===== src/rtl/fifo_defines_pkg.sv =====
// Shared constants and types for the generator sample FIFO.
//   DATA_WIDTH : sample width (signed, two's complement)
//   FIFO_DEPTH : default FIFO depth (entries, power of two)
//   FIFO_PTR_W : pointer/count width, one wrap bit above the index
//   fifo_ptr_t : pointer/count type at the default depth
package fifo_defines_pkg;

    localparam int unsigned DATA_WIDTH = 16;
    localparam int unsigned FIFO_DEPTH = 16;
    localparam int unsigned FIFO_PTR_W = $clog2(FIFO_DEPTH) + 1;

    typedef logic [FIFO_PTR_W-1:0] fifo_ptr_t;

endpackage : fifo_defines_pkg


===== src/rtl/gen_sample_fifo_if.sv =====
// Sample stream bus between funct_generator/consumer and gen_sample_fifo.
//   wr_en_i, data_i    : write strobe and sample from the generator
//   rd_en_i            : read request from the consumer
//   clr_err_i          : clears the sticky error bits
//   data_o, rd_valid_o : registered read sample and its valid strobe
// master = generator/consumer side, slave = FIFO side.
interface gen_sample_fifo_if
    import fifo_defines_pkg::*;
#(
    parameter int unsigned DW = DATA_WIDTH
) ();

    logic                 wr_en_i;
    logic signed [DW-1:0] data_i;
    logic                 rd_en_i;
    logic                 clr_err_i;
    logic signed [DW-1:0] data_o;
    logic                 rd_valid_o;

    modport master (
        output wr_en_i, data_i, rd_en_i, clr_err_i,
        input  data_o, rd_valid_o
    );

    modport slave (
        input  wr_en_i, data_i, rd_en_i, clr_err_i,
        output data_o, rd_valid_o
    );

endinterface : gen_sample_fifo_if


===== src/rtl/gen_fifo_ram.sv =====
// Simple dual-port sample store: synchronous write, synchronous registered read.
//   clk, rst          : clock, async active-low reset (read register only)
//   we_i/waddr_i/wdata_i : write port
//   re_i/raddr_i      : read port; rdata_o updates on the edge after re_i
//   rdata_o           : registered read data, holds when re_i is low
module gen_fifo_ram #(
    parameter int unsigned DATA_WIDTH = 16,
    parameter int unsigned DEPTH      = 16,
    localparam int unsigned AW        = $clog2(DEPTH)
) (
    input  logic                  clk,
    input  logic                  rst,
    input  logic                  we_i,
    input  logic [AW-1:0]         waddr_i,
    input  logic [DATA_WIDTH-1:0] wdata_i,
    input  logic                  re_i,
    input  logic [AW-1:0]         raddr_i,
    output logic [DATA_WIDTH-1:0] rdata_o
);

    logic [DATA_WIDTH-1:0] mem_q [DEPTH];
    logic [DATA_WIDTH-1:0] rdata_q;

    // Storage array; contents are intentionally not reset.
    always_ff @(posedge clk) begin
        if (we_i) begin
            mem_q[waddr_i] <= wdata_i;
        end
    end

    // Read register: same-address write in the same cycle returns the old word.
    always_ff @(posedge clk or negedge rst) begin
        if (!rst) begin
            rdata_q <= '0;
        end else if (re_i) begin
            rdata_q <= mem_q[raddr_i];
        end
    end

    assign rdata_o = rdata_q;

endmodule : gen_fifo_ram


===== src/rtl/gen_sample_fifo.sv =====
// Sample FIFO directly downstream of funct_generator.
//   clk, rst        : clock, async active-low reset
//   bus (slave)     : write strobe/sample in, read request, error clear,
//                     registered read sample and rd_valid out
//   full_o/empty_o/almost_full_o/almost_empty_o : registered level flags
//   count_o         : occupancy
//   overflow_o/underflow_o : sticky error bits
//   watermark_o     : peak occupancy, present only with FIFO_WATERMARK_EN
module gen_sample_fifo #(
    parameter int unsigned DATA_WIDTH = fifo_defines_pkg::DATA_WIDTH,
    parameter int unsigned DEPTH      = fifo_defines_pkg::FIFO_DEPTH,
    parameter int unsigned AF_THRESH  = DEPTH - 4,
    parameter int unsigned AE_THRESH  = 4,
    localparam int unsigned AW        = $clog2(DEPTH),
    localparam int unsigned CW        = $clog2(DEPTH) + 1
) (
    input  logic                clk,
    input  logic                rst,
    gen_sample_fifo_if.slave    bus,
    output logic                full_o,
    output logic                empty_o,
    output logic                almost_full_o,
    output logic                almost_empty_o,
    output logic [CW-1:0]       count_o,
    output logic                overflow_o,
`ifdef FIFO_WATERMARK_EN
    output logic [CW-1:0]       watermark_o,
`endif
    output logic                underflow_o
);

    logic [CW-1:0] wr_ptr_q, wr_ptr_d;
    logic [CW-1:0] rd_ptr_q, rd_ptr_d;
    logic [CW-1:0] count_q, count_d;
    logic          full_q, empty_q, af_q, ae_q;
    logic          ovf_q, ovf_d, udf_q, udf_d;
    logic          rd_valid_q;
    logic          rd_acc, wr_acc;
    logic [DATA_WIDTH-1:0] rdata;

    // Acceptance uses registered flags only, so no input reaches an output combinationally.
    assign rd_acc = bus.rd_en_i & ~empty_q;
    assign wr_acc = bus.wr_en_i & (~full_q | rd_acc);

    // Next pointers, occupancy and sticky errors; a new error beats a clear.
    always_comb begin
        wr_ptr_d = wr_ptr_q;
        rd_ptr_d = rd_ptr_q;
        count_d  = count_q;
        ovf_d    = bus.clr_err_i ? 1'b0 : ovf_q;
        udf_d    = bus.clr_err_i ? 1'b0 : udf_q;
        if (wr_acc) begin
            wr_ptr_d = wr_ptr_q + CW'(1);
        end
        if (rd_acc) begin
            rd_ptr_d = rd_ptr_q + CW'(1);
        end
        if (wr_acc && !rd_acc) begin
            count_d = count_q + CW'(1);
        end else if (rd_acc && !wr_acc) begin
            count_d = count_q - CW'(1);
        end
        if (bus.wr_en_i && !wr_acc) begin
            ovf_d = 1'b1;
        end
        if (bus.rd_en_i && !rd_acc) begin
            udf_d = 1'b1;
        end
    end

    // State registers; flags are registered decodes of the next occupancy.
    always_ff @(posedge clk or negedge rst) begin
        if (!rst) begin
            wr_ptr_q   <= '0;
            rd_ptr_q   <= '0;
            count_q    <= '0;
            full_q     <= 1'b0;
            empty_q    <= 1'b1;
            af_q       <= 1'b0;
            ae_q       <= 1'b1;
            ovf_q      <= 1'b0;
            udf_q      <= 1'b0;
            rd_valid_q <= 1'b0;
        end else begin
            wr_ptr_q   <= wr_ptr_d;
            rd_ptr_q   <= rd_ptr_d;
            count_q    <= count_d;
            full_q     <= (count_d == CW'(DEPTH));
            empty_q    <= (count_d == '0);
            af_q       <= (count_d >= CW'(AF_THRESH));
            ae_q       <= (count_d <= CW'(AE_THRESH));
            ovf_q      <= ovf_d;
            udf_q      <= udf_d;
            rd_valid_q <= rd_acc;
        end
    end

`ifdef FIFO_WATERMARK_EN
    logic [CW-1:0] wm_q;

    // Peak occupancy; a clear restarts tracking from the current level.
    always_ff @(posedge clk or negedge rst) begin
        if (!rst) begin
            wm_q <= '0;
        end else if (bus.clr_err_i) begin
            wm_q <= count_q;
        end else if (count_q > wm_q) begin
            wm_q <= count_q;
        end
    end

    assign watermark_o = wm_q;
`endif

    gen_fifo_ram #(
        .DATA_WIDTH (DATA_WIDTH),
        .DEPTH      (DEPTH)
    ) u_ram (
        .clk     (clk),
        .rst     (rst),
        .we_i    (wr_acc),
        .waddr_i (wr_ptr_q[AW-1:0]),
        .wdata_i (bus.data_i),
        .re_i    (rd_acc),
        .raddr_i (rd_ptr_q[AW-1:0]),
        .rdata_o (rdata)
    );

    assign bus.data_o     = rdata;
    assign bus.rd_valid_o = rd_valid_q;
    assign full_o         = full_q;
    assign empty_o        = empty_q;
    assign almost_full_o  = af_q;
    assign almost_empty_o = ae_q;
    assign count_o        = count_q;
    assign overflow_o     = ovf_q;
    assign underflow_o    = udf_q;

endmodule : gen_sample_fifo


===== src/flat_wrapper.sv =====
// flat-port wrapper written by rule: the top's interface ports become plain ports
module gen_sample_fifo_flat 
#(
    parameter int unsigned DATA_WIDTH = fifo_defines_pkg::DATA_WIDTH,
    parameter int unsigned DEPTH      = fifo_defines_pkg::FIFO_DEPTH,
    parameter int unsigned AF_THRESH  = DEPTH - 4,
    parameter int unsigned AE_THRESH  = 4,
    localparam int unsigned AW        = $clog2(DEPTH),
    localparam int unsigned CW        = $clog2(DEPTH) + 1
)
  (clk, rst, full_o, empty_o, almost_full_o, almost_empty_o, count_o, overflow_o, underflow_o, bus_wr_en_i, bus_data_i, bus_rd_en_i, bus_clr_err_i, bus_data_o, bus_rd_valid_o);
  gen_sample_fifo_if bus_i ();
  input  logic clk;
  input  logic rst;
  output logic full_o;
  output logic empty_o;
  output logic almost_full_o;
  output logic almost_empty_o;
  output logic [CW-1:0] count_o;
  output logic overflow_o;
  output logic underflow_o;
  input wire logic [$bits(bus_i.wr_en_i)-1:0] bus_wr_en_i;
  input wire logic [$bits(bus_i.data_i)-1:0] bus_data_i;
  input wire logic [$bits(bus_i.rd_en_i)-1:0] bus_rd_en_i;
  input wire logic [$bits(bus_i.clr_err_i)-1:0] bus_clr_err_i;
  output wire logic [$bits(bus_i.data_o)-1:0] bus_data_o;
  output wire logic [$bits(bus_i.rd_valid_o)-1:0] bus_rd_valid_o;
  assign bus_i.wr_en_i = bus_wr_en_i;
  assign bus_i.data_i = bus_data_i;
  assign bus_i.rd_en_i = bus_rd_en_i;
  assign bus_i.clr_err_i = bus_clr_err_i;
  assign bus_data_o = bus_i.data_o;
  assign bus_rd_valid_o = bus_i.rd_valid_o;
  gen_sample_fifo #(.DATA_WIDTH(DATA_WIDTH), .DEPTH(DEPTH), .AF_THRESH(AF_THRESH), .AE_THRESH(AE_THRESH)) u_core (.clk(clk), .rst(rst), .bus(bus_i), .full_o(full_o), .empty_o(empty_o), .almost_full_o(almost_full_o), .almost_empty_o(almost_empty_o), .count_o(count_o), .overflow_o(overflow_o), .underflow_o(underflow_o));
endmodule

===== config.mk =====
export PLATFORM = ihp-sg13g2
export DESIGN_NAME = gen_sample_fifo_flat
export DESIGN_NICKNAME = d
export VERILOG_FILES = /design/src/rtl/fifo_defines_pkg.sv /design/src/rtl/gen_sample_fifo_if.sv /design/src/rtl/gen_fifo_ram.sv /design/src/rtl/gen_sample_fifo.sv /design/src/flat_wrapper.sv
export SDC_FILE = /design/constraint.sdc
export NUM_CORES = 1
export LEC_CHECK = 0
export BUFFER_PORTS_ARGS = -buffer_cell sg13g2_buf_1
export CORE_MARGIN = 20
export CORE_UTILIZATION = 28
export CTS_BUF_LIST = sg13g2_buf_8
export DETAILED_ROUTE_END_ITERATION = 8
export SETUP_SLACK_MARGIN = 0.1
export SYNTH_ARGS = -nofsm -noshare
export SYNTH_HDL_FRONTEND = slang
export SYNTH_SLANG_ARGS = --single-unit

===== constraint.sdc =====
create_clock -name clk -period 1.8 [get_ports clk]
set_input_delay 0.27 -clock clk [delete_from_list [all_inputs] [get_ports clk]]
set_output_delay 0.27 -clock clk [all_outputs]
set_load 0.01 [all_outputs]

### Word-level counts from Yosys, hierarchy flattened

Memory sizes are Yosys's and may differ from the RTL's. A register that Yosys moved wholly into a read port is not among the register bits.
Cells that the tools add are included.

| cells by class | value |
|---|---|
| add/subtract/negate cells | 4 |
| multiply operators | 0 |
| div/mod/pow operators | 0 |
| $lt $le $gt $ge | 2 |
| eq/ne operators | 1 |
| shift-type cells | 0 |
| multiplexer cells | 7 |
| bitwise logic cells | 5 |
| reductions and logical operators | 10 |

Operator list:

| cell | count |
|---|---|
| 5-bit by 1-bit adder with 5-bit output, second input constant | 3 |
| 5-bit two-way mux | 2 |
| 5-bit equality test, second input constant | 1 |
| 5-bit by 4-bit greater-or-equal comparator with 1-bit output, second input constant | 1 |
| 5-bit by 3-bit less-or-equal comparator with 1-bit output, second input constant | 1 |
| 5-bit zero test | 1 |
| 1-bit two-way mux | 5 |
| 5-bit by 1-bit subtractor with 5-bit output, second input constant | 1 |
| 1-bit logical AND | 4 |
| 2-bit nonzero test | 2 |
| 1-bit zero test | 3 |
| 1-bit AND | 2 |
| 1-bit NOT | 2 |
| 1-bit OR | 1 |

| storage, ports and cells | value |
|---|---|
| bits in registers | 22 |
| latch bits | 0 |
| memory bits (writable) | 256 |
| bits in read-only memories | 0 |
| bits of input ports | 21 |
| output and inout bits | 28 |
| logic and storage cells | 40 |
| memories kept | 1 |

Memories:

| memory | depth | bits a word | read ports | clocked after Yosys merged registers in | wr ports | line | source |
|---|---|---|---|---|---|---|---|
| u_core.u_ram.mem_q | 16 | 16 | 1 | 1 | 1 | gen_fifo_ram.sv:21 | `logic [DATA_WIDTH-1:0] mem_q [DEPTH];` |

### Logic depth before layout (Yosys ltp)

Gate-level depths: netlist of the first run.

| logic depth | value |
|---|---|
| depth after elaboration | 9 |
| gate-level depth with buffers | 8 |

### Cells and area by module

A second synthesis of the first run with hierarchy kept.

| unflattened totals | value |
|---|---|
| cell total of the unflattened synthesis | 1015 |
| area, all modules | 25345.2 um^2 |

By module, submodules not included:

| module | times used | cells an instance | area each (um^2) | seq. area each (um^2) |
|---|---|---|---|---|
| gen_fifo_ram | 1 | 930 | 23656.0 | 13325.0 |
| gen_sample_fifo | 1 | 85 | 1689.2 | 979.8 |

### Worst setup path after synthesis of the first run

OpenSTA, ideal clock, no wires.

| path | value |
|---|---|
| path type | input to register |
| start point | input port bus_wr_en_i |
| end point | memory u_core.u_ram.mem_q[3][10] |
| data arrival time | 1.073 ns |
| required time | 1.678 ns |
| path slack | 0.605 ns |
| stages | 8 |
| cells stage by stage | buf_8 inv_4 a21o_1 nor3_2 nor2b_1 buf_4 buf_8 mux2_1 |

| between the ends | value |
|---|---|
| word-level cells in the longest chain between the ends | 3 |

Ends and longest elaborated chain:

| element | line | source |
|---|---|---|
| from (decl) | flat_wrapper.sv:22 | `input wire logic [$bits(bus_i.wr_en_i)-1:0] bus_wr_en_i;` |
| 1-bit AND | gen_sample_fifo.sv:43 | `assign wr_acc = bus.wr_en_i & (~full_q \| rd_acc);` |
| 1-bit two-way mux | gen_fifo_ram.sv:26 | `if (we_i) begin` |
| 1-bit two-way mux (implied by the code) | gen_fifo_ram.sv:27 | `mem_q[waddr_i] <= wdata_i;` |
| to (decl) | gen_fifo_ram.sv:21 |  |

No other way between the ends.

### Worst setup path after layout of the first run

| path | value |
|---|---|
| start point | register u_core.empty_q (netlist: u_core.empty_o) |
| end point | memory u_core.u_ram.mem_q[9][12] |

| between the ends | value |
|---|---|
| word-level cells in the longest chain between the ends | 6 |

Ends and longest elaborated chain:

| element | line | source |
|---|---|---|
| from (decl) | gen_sample_fifo.sv:35 | `logic full_q, empty_q, af_q, ae_q;` |
| from (signal assigned) | gen_sample_fifo.sv:89 | `empty_q <= (count_d == '0);` |
| 1-bit NOT | gen_sample_fifo.sv:42 | `assign rd_acc = bus.rd_en_i & ~empty_q;` |
| 1-bit AND | gen_sample_fifo.sv:42 |  |
| 1-bit OR | gen_sample_fifo.sv:43 |  |
| 1-bit AND | gen_sample_fifo.sv:43 |  |
| 1-bit two-way mux | gen_fifo_ram.sv:26 |  |
| 1-bit two-way mux (implied by the code) | gen_fifo_ram.sv:27 |  |

No other way between the ends.

==> results of run 1 <==
==> path summary, 6_finish.rpt <==
| check | cells past startpoint | slack, ps | endpoint | from |
|---|---|---|---|---|
| max in group asynchronous | 2 | 1090 | u_core.u_ram.rdata_o[3] | rst |
| min in group asynchronous | 1 | 360 | u_core.almost_empty_o | rst |
| worst min-delay path | 2 | 140 | u_core.overflow_o | bus_clr_err_i |
| worst max register to register | 6 | 320 | u_core.u_ram.mem_q[9][12] | u_core.empty_o |
| worst min register to register | 2 | 300 | u_core.overflow_o | u_core.overflow_o |
| worst max-delay path | 6 | 320 | u_core.u_ram.mem_q[9][12] | u_core.empty_o |
==> worst max-delay path, stage by stage, from the launching register on <==
cell and delay [ps]:
dfrbpq_1 200, nand2_2 130, a21oi_2 150, nand3b_1 180
nor2_1 230, buf_1 250, mux2_1 210
==> area by class of cell <==
type	instances	area share, %
clock buffers	49	4.14
clock inverters	1	0.0390
inverters	9	0.195
multi-input cells	539	32.8
flip-flops and latches	292	51.2
tie cells	256	6.66
repair buffers	174	4.92
==> where the power goes <==
group | switching (W) | internal [W] | total, W
registers | 0.00117 | 0.0130 | 0.0142
logic | 0.00251 | 0.00410 | 0.00661
clock network | 0.00163 | 0.00201 | 0.00364
total | 0.00530 | 0.0191 | 0.0244
==> logic make-up after synthesis <==
logic type / count (synthesis) / share of synthesized area, %
DFF: 292 / 57.9
buffers and inverters: 114 / 5.05
xor gates and xnor gates: 13 / 0.763
AOI/OAI and AO/OA: 63 / 2.48
and+or+nand+nor: 116 / 4.13
muxes: 347 / 29.7
other: 1 / 0.0294
==> state kept, by name (all words and copies together) (netlist names) <==
signal	count
u_core.u_ram.mem_q	256
u_core.u_ram.rdata_o	16
u_core.full_o	1
u_core.almost_empty_o	1
u_core.count_o	5
u_core.rd_ptr_q	4
u_core.bus.rd_valid_o	1
u_core.almost_full_o	1
u_core.overflow_o	1
u_core.underflow_o	1
u_core.wr_ptr_q	4
u_core.empty_o	1
==> stage by stage <==
stage               utilization, %  instance area (sq um)
floorplan                        -                  26600
global placement              31.0                  26700
detailed placement            31.0                  26700
CTS                           32.3                  27900
global route                  32.3                  27900
finish                        32.3                  27900
==> cell usage in the layout (no fill, tap or decap), types with 8 or more instances in the layout <==
master,n
dfrbpq_1,292
nor2b_1,16
buf_2,23
mux4_1,52
a22oi_1,14
buf_1,144
nand2b_1,19
nor3_1,8
inv_1,8
mux2_1,295
a21oi_1,27
nor2_1,33
buf_8,51
tiehi,256
o21ai_1,18
xnor2_1,11
nand2_1,13
==> layer usage <==
metal	share of wire (%)	vias to the layer above	track usage, %	wire length (um)
Metal1	-	4161	-	-
Metal2	54	3551	11.9	23000
Metal3	45	50	8.04	19200
Metal4	0.48	0	0	205
Metal5	0	-	0	0
==> reports/qor.txt, run 1 <==
outcome = completed
Root Buffer = buf_8
setup ws final = 323 ps
final std cells w/o fill = 1,320
buffers added on ports = 48
Rel. slew slack = 87.3%
clk sinks = 292
tap cells = 0
Area contributors post-synth = dfrbpq_1, mux2_1, mux4_1
final setup violation count = 0
post-route ant nets = 0
arrival time at the worst endpoint = 1640 ps
chip width = 337 um
DRT iter0 DRCs = 328
initial antenna violation count = 0
YS warnings = 1
Starting Density = 28.6%
HP Class = input pin to flop
DRC = 0
IO Count = 49
Final Total Pwr = 0.0244 W
max-slew violation count = 0
hold slack = 136 ps
Die Ht = 337 um
Hold Fails Final Rpt = 0
Fmax = 677 MHz
CP required = 1970 ps
vias in the first global route = 8,647
post-synthesis cell area = 24,700 sq um
Clk Latency, worst-skew pair = 290 ps
TritonCTS clock tree = built
storage element area = 14,300 sq um
Die Area = 114,000 sq um
post-place setup slack = 168 ps
setup TNS = 0 ps
top cells by count, synth = mux2_1, dfrbpq_1, buf_1, mux4_1, nor2_1
pwr/cell area = 875 nW/um^2
sequential share of the synthesized area = 57.9%
type of the worst setup path = flop to flop
pin count of the biggest net entering global routing = 9
gr ovfl total = 0
Max Clock Skew = 10.1 ps
register bit total from synthesis = 292
Critical Path Source Type = flop
endpoint type of the worst setup path = flop
layout cell share with drive strength beyond 1 = 6.44%
Via Count = 7,762
count leader, synth = mux2_1
Post-Syn Instances = 946
Placed Instances = 1,270
row count = 77
multi-input logic area = 9160 sq um
DR pass1 iterations = 4
Final Critical Period = 1480 ps
max-fanout violation count = 0
total track usage = 4.89%
depth of the CTS H-tree = 3
Worst Max-Slew Pin Slew = 319 ps
WL per Instance = 32.1 um
top_reg_cell synth = dfrbpq_1
Synth top area share = 57.9%
Max Cap Viol = 0
post-CTS sizing = 0
CP Max Fanout = 5
area grow syn2layout = 12.9%
global-route wire length before repair = 64.6 mm
Final #Nets = 1,339
Bufs on Longest Clock Path = 3
Syn Area/Cell = 26.1 sq um
Yosys top cell by area = dfrbpq_1
RePlAce Congestion = 0.459
CTS clk-pin slew, worst paths = 30 ps
leakage power total = 3820 nW
fin crit share = 82.1%
TritonCTS Buffers = 46
post-DP HPWL = 32.3 mm
post-CTS setup buffer count = 0
drt via density = 5.88
final wirelength = 42.4 mm
synth unique cells = 34
hold_buf cts = 0
RSZ-0062 raised after global routing = no
Core ar. = 86,300 sq um
FILL cells = 5,399
Worst VDD drop = 0.0164 V
n_diodes = 0
No activity file was read; power rests on OpenSTA's default activity.
==> run 2: changes to the inputs <==
clock period = 1.4 ns   (was 1.8 ns; I/O delays follow)
==> run 2 against run 1 <==
First-iteration DRC count decreased by 7.6%; core utilization increased by 0.77 points; combinational power increased by 37%; largest power group unchanged.
==> reports/qor.txt, run 2 (synthesized netlist as in run 1, its figures left out) <==
storage element area = 14,300 sq um
DRT iter0 DRCs = 303
buffers added on ports = 48
Slowest Stage Delay on Critical Path = 240 ps
drt via density = 5.83
wire length on Metal4 = 99 um
clock power share = 14.8%
CP Max Fanout = 7
most common cell after layout, fill and taps aside = mux2_1
outcome = completed
post-DP HPWL = 32.5 mm
max reg flops = 256
CTS clk-pin slew, worst paths = 30 ps
Worst Max-Slew Pin Slew = 281 ps
type of the worst setup path = flop to flop
n_diodes = 0
Final #Nets = 1,357
TritonCTS Buffers = 46
hold path cells = 2
global-route wire length before repair = 64.6 mm
most frequent cells in the layout = mux2_1, dfrbpq_1, tiehi, buf_1, buf_8
Max Cap Viol = 0
max-slew violation count = 0
WL per Instance = 32.1 um
total track usage = 4.92%
TritonCTS clock tree = built
max-fanout violation count = 0
DRC = 0
internal power = 0.0250 W
row count = 77
post-route ant nets = 0
initial antenna violation count = 0
sw power = 0.00697 W
slowest CP cell = nor2b_2
Final Instance Area = 28,600 sq um
Root Buffer = buf_8
clk sinks = 292
DR pass1 iterations = 4
post-place instance area = 27,100 sq um
multi-input logic area = 9230 sq um
post-place setup slack = -37.5 ps
hold wc startpoint = bus_clr_err_i
IO Count = 49
Metal3 routed WL = 19.9 mm
CP top delay family = simple AND/OR/NAND/NOR gates
Core ar. = 86,300 sq um
Crit Reg-Reg Endpoint = u_core.u_ram.mem_q[1][11]
area grow syn2layout = 15.6%
Fmax = 782 MHz
RePlAce Congestion = 0.459
tap cells = 0
endpoint type of the worst setup path = flop
Reg2Reg Launch Point = u_core.empty_o
Critical Path Source Type = flop
pwr/cell area = 1120 nW/um^2
setup ws final = 121 ps
Bufs on Longest Clock Path = 3
Sw Ratio = 21.8%
chip width = 337 um
Max Clock Skew = 12.5 ps
leakage power total = 3790 nW
Largest Register = u_core.u_ram.mem_q
Die Area = 114,000 sq um
flop2flop setup slack = 120 ps
arrival time at the worst endpoint = 1440 ps
FILL cells = 5,385
CP required = 1560 ps
buffers and inverters on the worst path = 1
Logic pwr share = 28.3%
pin count of the biggest net entering global routing = 9
Worst R2R Path Depth = 6
Die Ht = 337 um
final setup violation count = 0
Clk Latency, worst-skew pair = 290 ps
worst hold endpoint = u_core.overflow_o
Starting Density = 28.6%
wl on Metal2 = 23.0 mm
Final Critical Period = 1280 ps
layout cell share with drive strength beyond 1 = 10.9%
HP Class = input pin to flop
Rel. slew slack = 88.8%
RSZ-0062 raised after global routing = yes
Hold Fails Final Rpt = 0
fin crit share = 91.4%
depth of the CTS H-tree = 3
Worst VDD drop = 0.0323 V
hold_buf cts = 0
gr ovfl total = 0
cell breakdown of the critical path = nand2_2 > a21o_1 > nor3_2 > nor2b_2 > buf_8 > mux2_1
register share of total power = 57.0%
vias in the first global route = 8,702
Via Count = 7,804
final wirelength = 43.0 mm
run 2: area by class of cell:
| class | instances | share of cell area [%] |
|---|---|---|
| clock buffers | 50 | 4.13 |
| clock inverters | 1 | 0.0190 |
| inverters | 9 | 0.197 |
| multi-input cells | 539 | 32.3 |
| flip-flops and latches | 292 | 50.1 |
| tie cells | 256 | 6.50 |
| repair buffers | 192 | 6.81 |
run 2: worst max-delay path by stage:
stage                     cells after the start                         end               start
after global placement                        7    u_core.u_ram.mem_q[1][4]         bus_rd_en_i
after CTS                                     6    u_core.u_ram.mem_q[6][0]      u_core.empty_o
after detailed placement                      7  u_core.u_ram.mem_q[12][12]         bus_rd_en_i
final                                         6   u_core.u_ram.mem_q[1][11]      u_core.empty_o
after global routing                          6   u_core.u_ram.mem_q[2][11]      u_core.empty_o
after floorplan                               7    u_core.u_ram.rdata_o[12]  u_core.rd_ptr_q[0]
run 2: what timing repair did:
action                     4_1_cts  5_1_grt
cloned                           0        0
setup endpoints to repair       74      245
pin swaps                        0        4
resized for setup               10       45
setup buffers                    1        4
run 2: metal layers:
layer   track usage [%]  vias up  share of wire [%]
Metal1                -     4187                  -
Metal3             8.35       32                 46
Metal5                0        -                  0
Metal4                0        0               0.23
Metal2             11.6     3585                 54
run 2: metrics by stage:
| step | setup TNS (ps) | utilization, % | power [W] | hold WS, ps | instances |
|---|---|---|---|---|---|
| CTS | 0 | 32.8 | 0.0320 | 52.7 | 1335 |
| global route | 0 | 33.1 | 0.0333 | 39.2 | 1339 |
| floorplan | 0 | - | 0.0248 | 291 | 1201 |
| finish | 0 | 33.1 | 0.0319 | 80.9 | 1339 |
| detailed placement | -378 | 31.4 | 0.0272 | 295 | 1283 |
| global placement | -148 | 31.4 | 0.0270 | 282 | 1283 |
run 2: power by group through the flow:
stage	Clock [W]	Combinational, W	Sequential (W)
6_report	0.00471	0.00903	0.0182
4_1_cts	0.00480	0.00893	0.0182
3_3_place_gp	0	0.00874	0.0182
3_5_place_dp	0	0.00883	0.0183
5_1_grt	0.00508	0.00976	0.0185
2_1_floorplan	0	0.00711	0.0177
==> run 3: changes to the inputs <==
CORE_UTILIZATION = 62   (was 28)
PLACE_DENSITY = 0.83   (was default)
SYNTH_HIERARCHICAL = 1   (was default)
==> run 3 against run 2 <==
Clock-buffer cell count is 1 lower; sequential cell count unchanged; global-route usage grew 4.7 points; clock power shrank 2%; highest routed layer is now Metal5.
==> reports/qor.txt, run 3 <==
clk sinks = 292
top_reg_cell synth = dfrbpq_1
setup ws final = 96.8 ps
Yosys top cell by area = dfrbpq_1
Syn Area/Cell = 25.0 sq um
endpoint type of the worst setup path = flop
RePlAce Congestion = 0.477
chip width = 242 um
YS warnings = 5
Bufs on Longest Clock Path = 3
Die Area = 58,700 sq um
internal power = 0.0249 W
Max Cap Viol = 0
Worst VDD drop = 0.0230 V
wire length on Metal4 = 1.01 mm
pin count of the biggest net entering global routing = 9
RSZ-0062 raised after global routing = yes
max-slew violation count = 0
Synth top area share = 56.4%
Final #Nets = 1,458
final wirelength = 43.3 mm
Core ar. = 39,600 sq um
Sw Ratio = 22.8%
DRT iter0 DRCs = 440
storage element area = 14,300 sq um
multi-input logic area = 9470 sq um
type of the worst setup path = flop to flop
drt via density = 5.92
most frequent cells in the layout = dfrbpq_1, mux2_1, tiehi, buf_1, buf_8
FILL cells = 1,552
max-fanout violation count = 0
leakage power total = 869 nW
post-DP HPWL = 31.9 mm
synth unique cells = 38
CP Max Fanout = 7
Rel. slew slack = 87.5%
HP Class = input pin to flop
DRC = 0
CP required = 1560 ps
arrival time at the worst endpoint = 1460 ps
layout cell share with drive strength beyond 1 = 15.6%
register bit total from synthesis = 292
Hold Fails Final Rpt = 0
pwr/cell area = 1100 nW/um^2
most common cell after layout, fill and taps aside = dfrbpq_1
post-synthesis cell area = 25,300 sq um
gr ovfl total = 0
Starting Density = 64.0%
Clk Latency, worst-skew pair = 280 ps
global-route wire length before repair = 65.9 mm
n_diodes = 0
depth of the CTS H-tree = 3
final setup violation count = 0
Metal3 routed WL = 18.9 mm
post-place setup slack = -41.6 ps
Post-Route Utilization = 74.1%
outcome = completed
area grow syn2layout = 15.9%
DR pass1 iterations = 5
total track usage = 9.63%
TritonCTS Buffers = 46
top cells by count, synth = dfrbpq_1, mux2_1, nor2_1, mux2_2, buf_8
initial antenna violation count = 0
Fmax = 767 MHz
sequential share of the synthesized area = 56.4%
vias in the first global route = 9,260
WL per Instance = 30.1 um
Die Ht = 242 um
max reg flops = 256
Final Critical Period = 1300 ps
IO Count = 49
Area contributors post-synth = dfrbpq_1, mux2_1, buf_8
count leader, synth = dfrbpq_1
Root Buffer = buf_8
Critical Path Source Type = flop
register share of total power = 56.9%
Worst Max-Slew Pin Slew = 315 ps
hold slack = 84.8 ps
highest layer used for signal routing = Metal5
CTS clk-pin slew, worst paths = 30 ps
post-route ant nets = 0
Post-Syn Instances = 1,015
sw power = 0.00733 W
TritonCTS clock tree = built
Logic pwr share = 28.8%
buffers added on ports = 48
fin crit share = 93.1%
Max Clock Skew = 8.84 ps
Final Total Pwr = 0.0322 W
tap cells = 0
clock power share = 14.4%
Via Count = 8,521
wl on Metal2 = 23.3 mm
Largest Register = u_core/u_ram/mem_q
row count = 52
-- run 3: worst max-delay path: stages (launching register included) --
cell	delay, ps
dfrbpq_2	190
nand2_2	60
a21oi_2	120
nor2b_2	160
nand2b_2	110
buf_1	100
nor2_2	90
buf_8	120
buf_16	80
mux2_1	150
-- run 3: power by group through the flow --
stage                     sequential (W)  combinational, W  clock, W
after floorplan                   0.0179           0.00735         0
after global placement            0.0183           0.00866         0
after detailed placement          0.0184           0.00887         0
after CTS                         0.0183           0.00899   0.00465
after global routing              0.0186            0.0100   0.00494
final                             0.0183           0.00927   0.00462
-- run 3: kinds of logic after synthesis --
| kind of cell | Yosys count | synth area share [%] |
|---|---|---|
| muxes | 345 | 26.8 |
| DFF | 292 | 56.4 |
| and+or+nand+nor | 169 | 6.04 |
| buffers and inverters | 110 | 6.56 |
| AOI/OAI and AO/OA | 85 | 3.41 |
| xor gates and xnor gates | 13 | 0.745 |
| other | 1 | 0.0286 |
-- run 3: through the flow --
stage,cell area (sq um),setup TNS [ps],cells
finish,29400,0,1439
global route,29400,-19.3,1439
CTS,28900,0,1420
detailed placement,27600,-1270,1369
global placement,27600,-514,1369
floorplan,27200,0,1270
-- run 3: timing repair --
item                                    4_1_cts  5_1_grt
endpoints found under the setup margin       90      238
gates resized for setup                      13       53
setup buffers                                 1       19
pin swaps                                     0       10
hold buffers                                  0        0
hold endpoints to repair                      0        0
-- run 3: layout make-up --
| cell class | count | share of cell area (%) |
|---|---|---|
| inverter | 9 | 0.210 |
| timing repair buffer | 220 | 8.52 |
| multi-input combinational | 612 | 32.3 |
| sequential | 292 | 48.7 |
| clock inverter | 1 | 0.0371 |
| clock buffer | 49 | 3.94 |
| tie | 256 | 6.33 |
-- run 3: metal layers --
metal / GRT usage [%] / vias to the layer above
Metal2: 24.1 / 3902
Metal3: 15.3 / 176
Metal4: 0 / 7
Metal1: - / 4436
Metal5: 0 / -
-- run 3: path summary, 6_finish.rpt --
path / start / endpoint / slack [ps] / depth (start not counted)
min in group asynchronous: rst / u_core/empty_o / 370 / 2
hold reg to reg: u_core/overflow_o / u_core/overflow_o / 290 / 2
setup / recovery: u_core/empty_o / u_core/u_ram/mem_q[8][6] / 100 / 9
setup reg to reg: u_core/empty_o / u_core/u_ram/mem_q[8][6] / 100 / 9
max in group asynchronous: rst / u_core/u_ram/rdata_o[9] / 800 / 2
hold / removal: bus_clr_err_i / u_core/overflow_o / 80 / 2
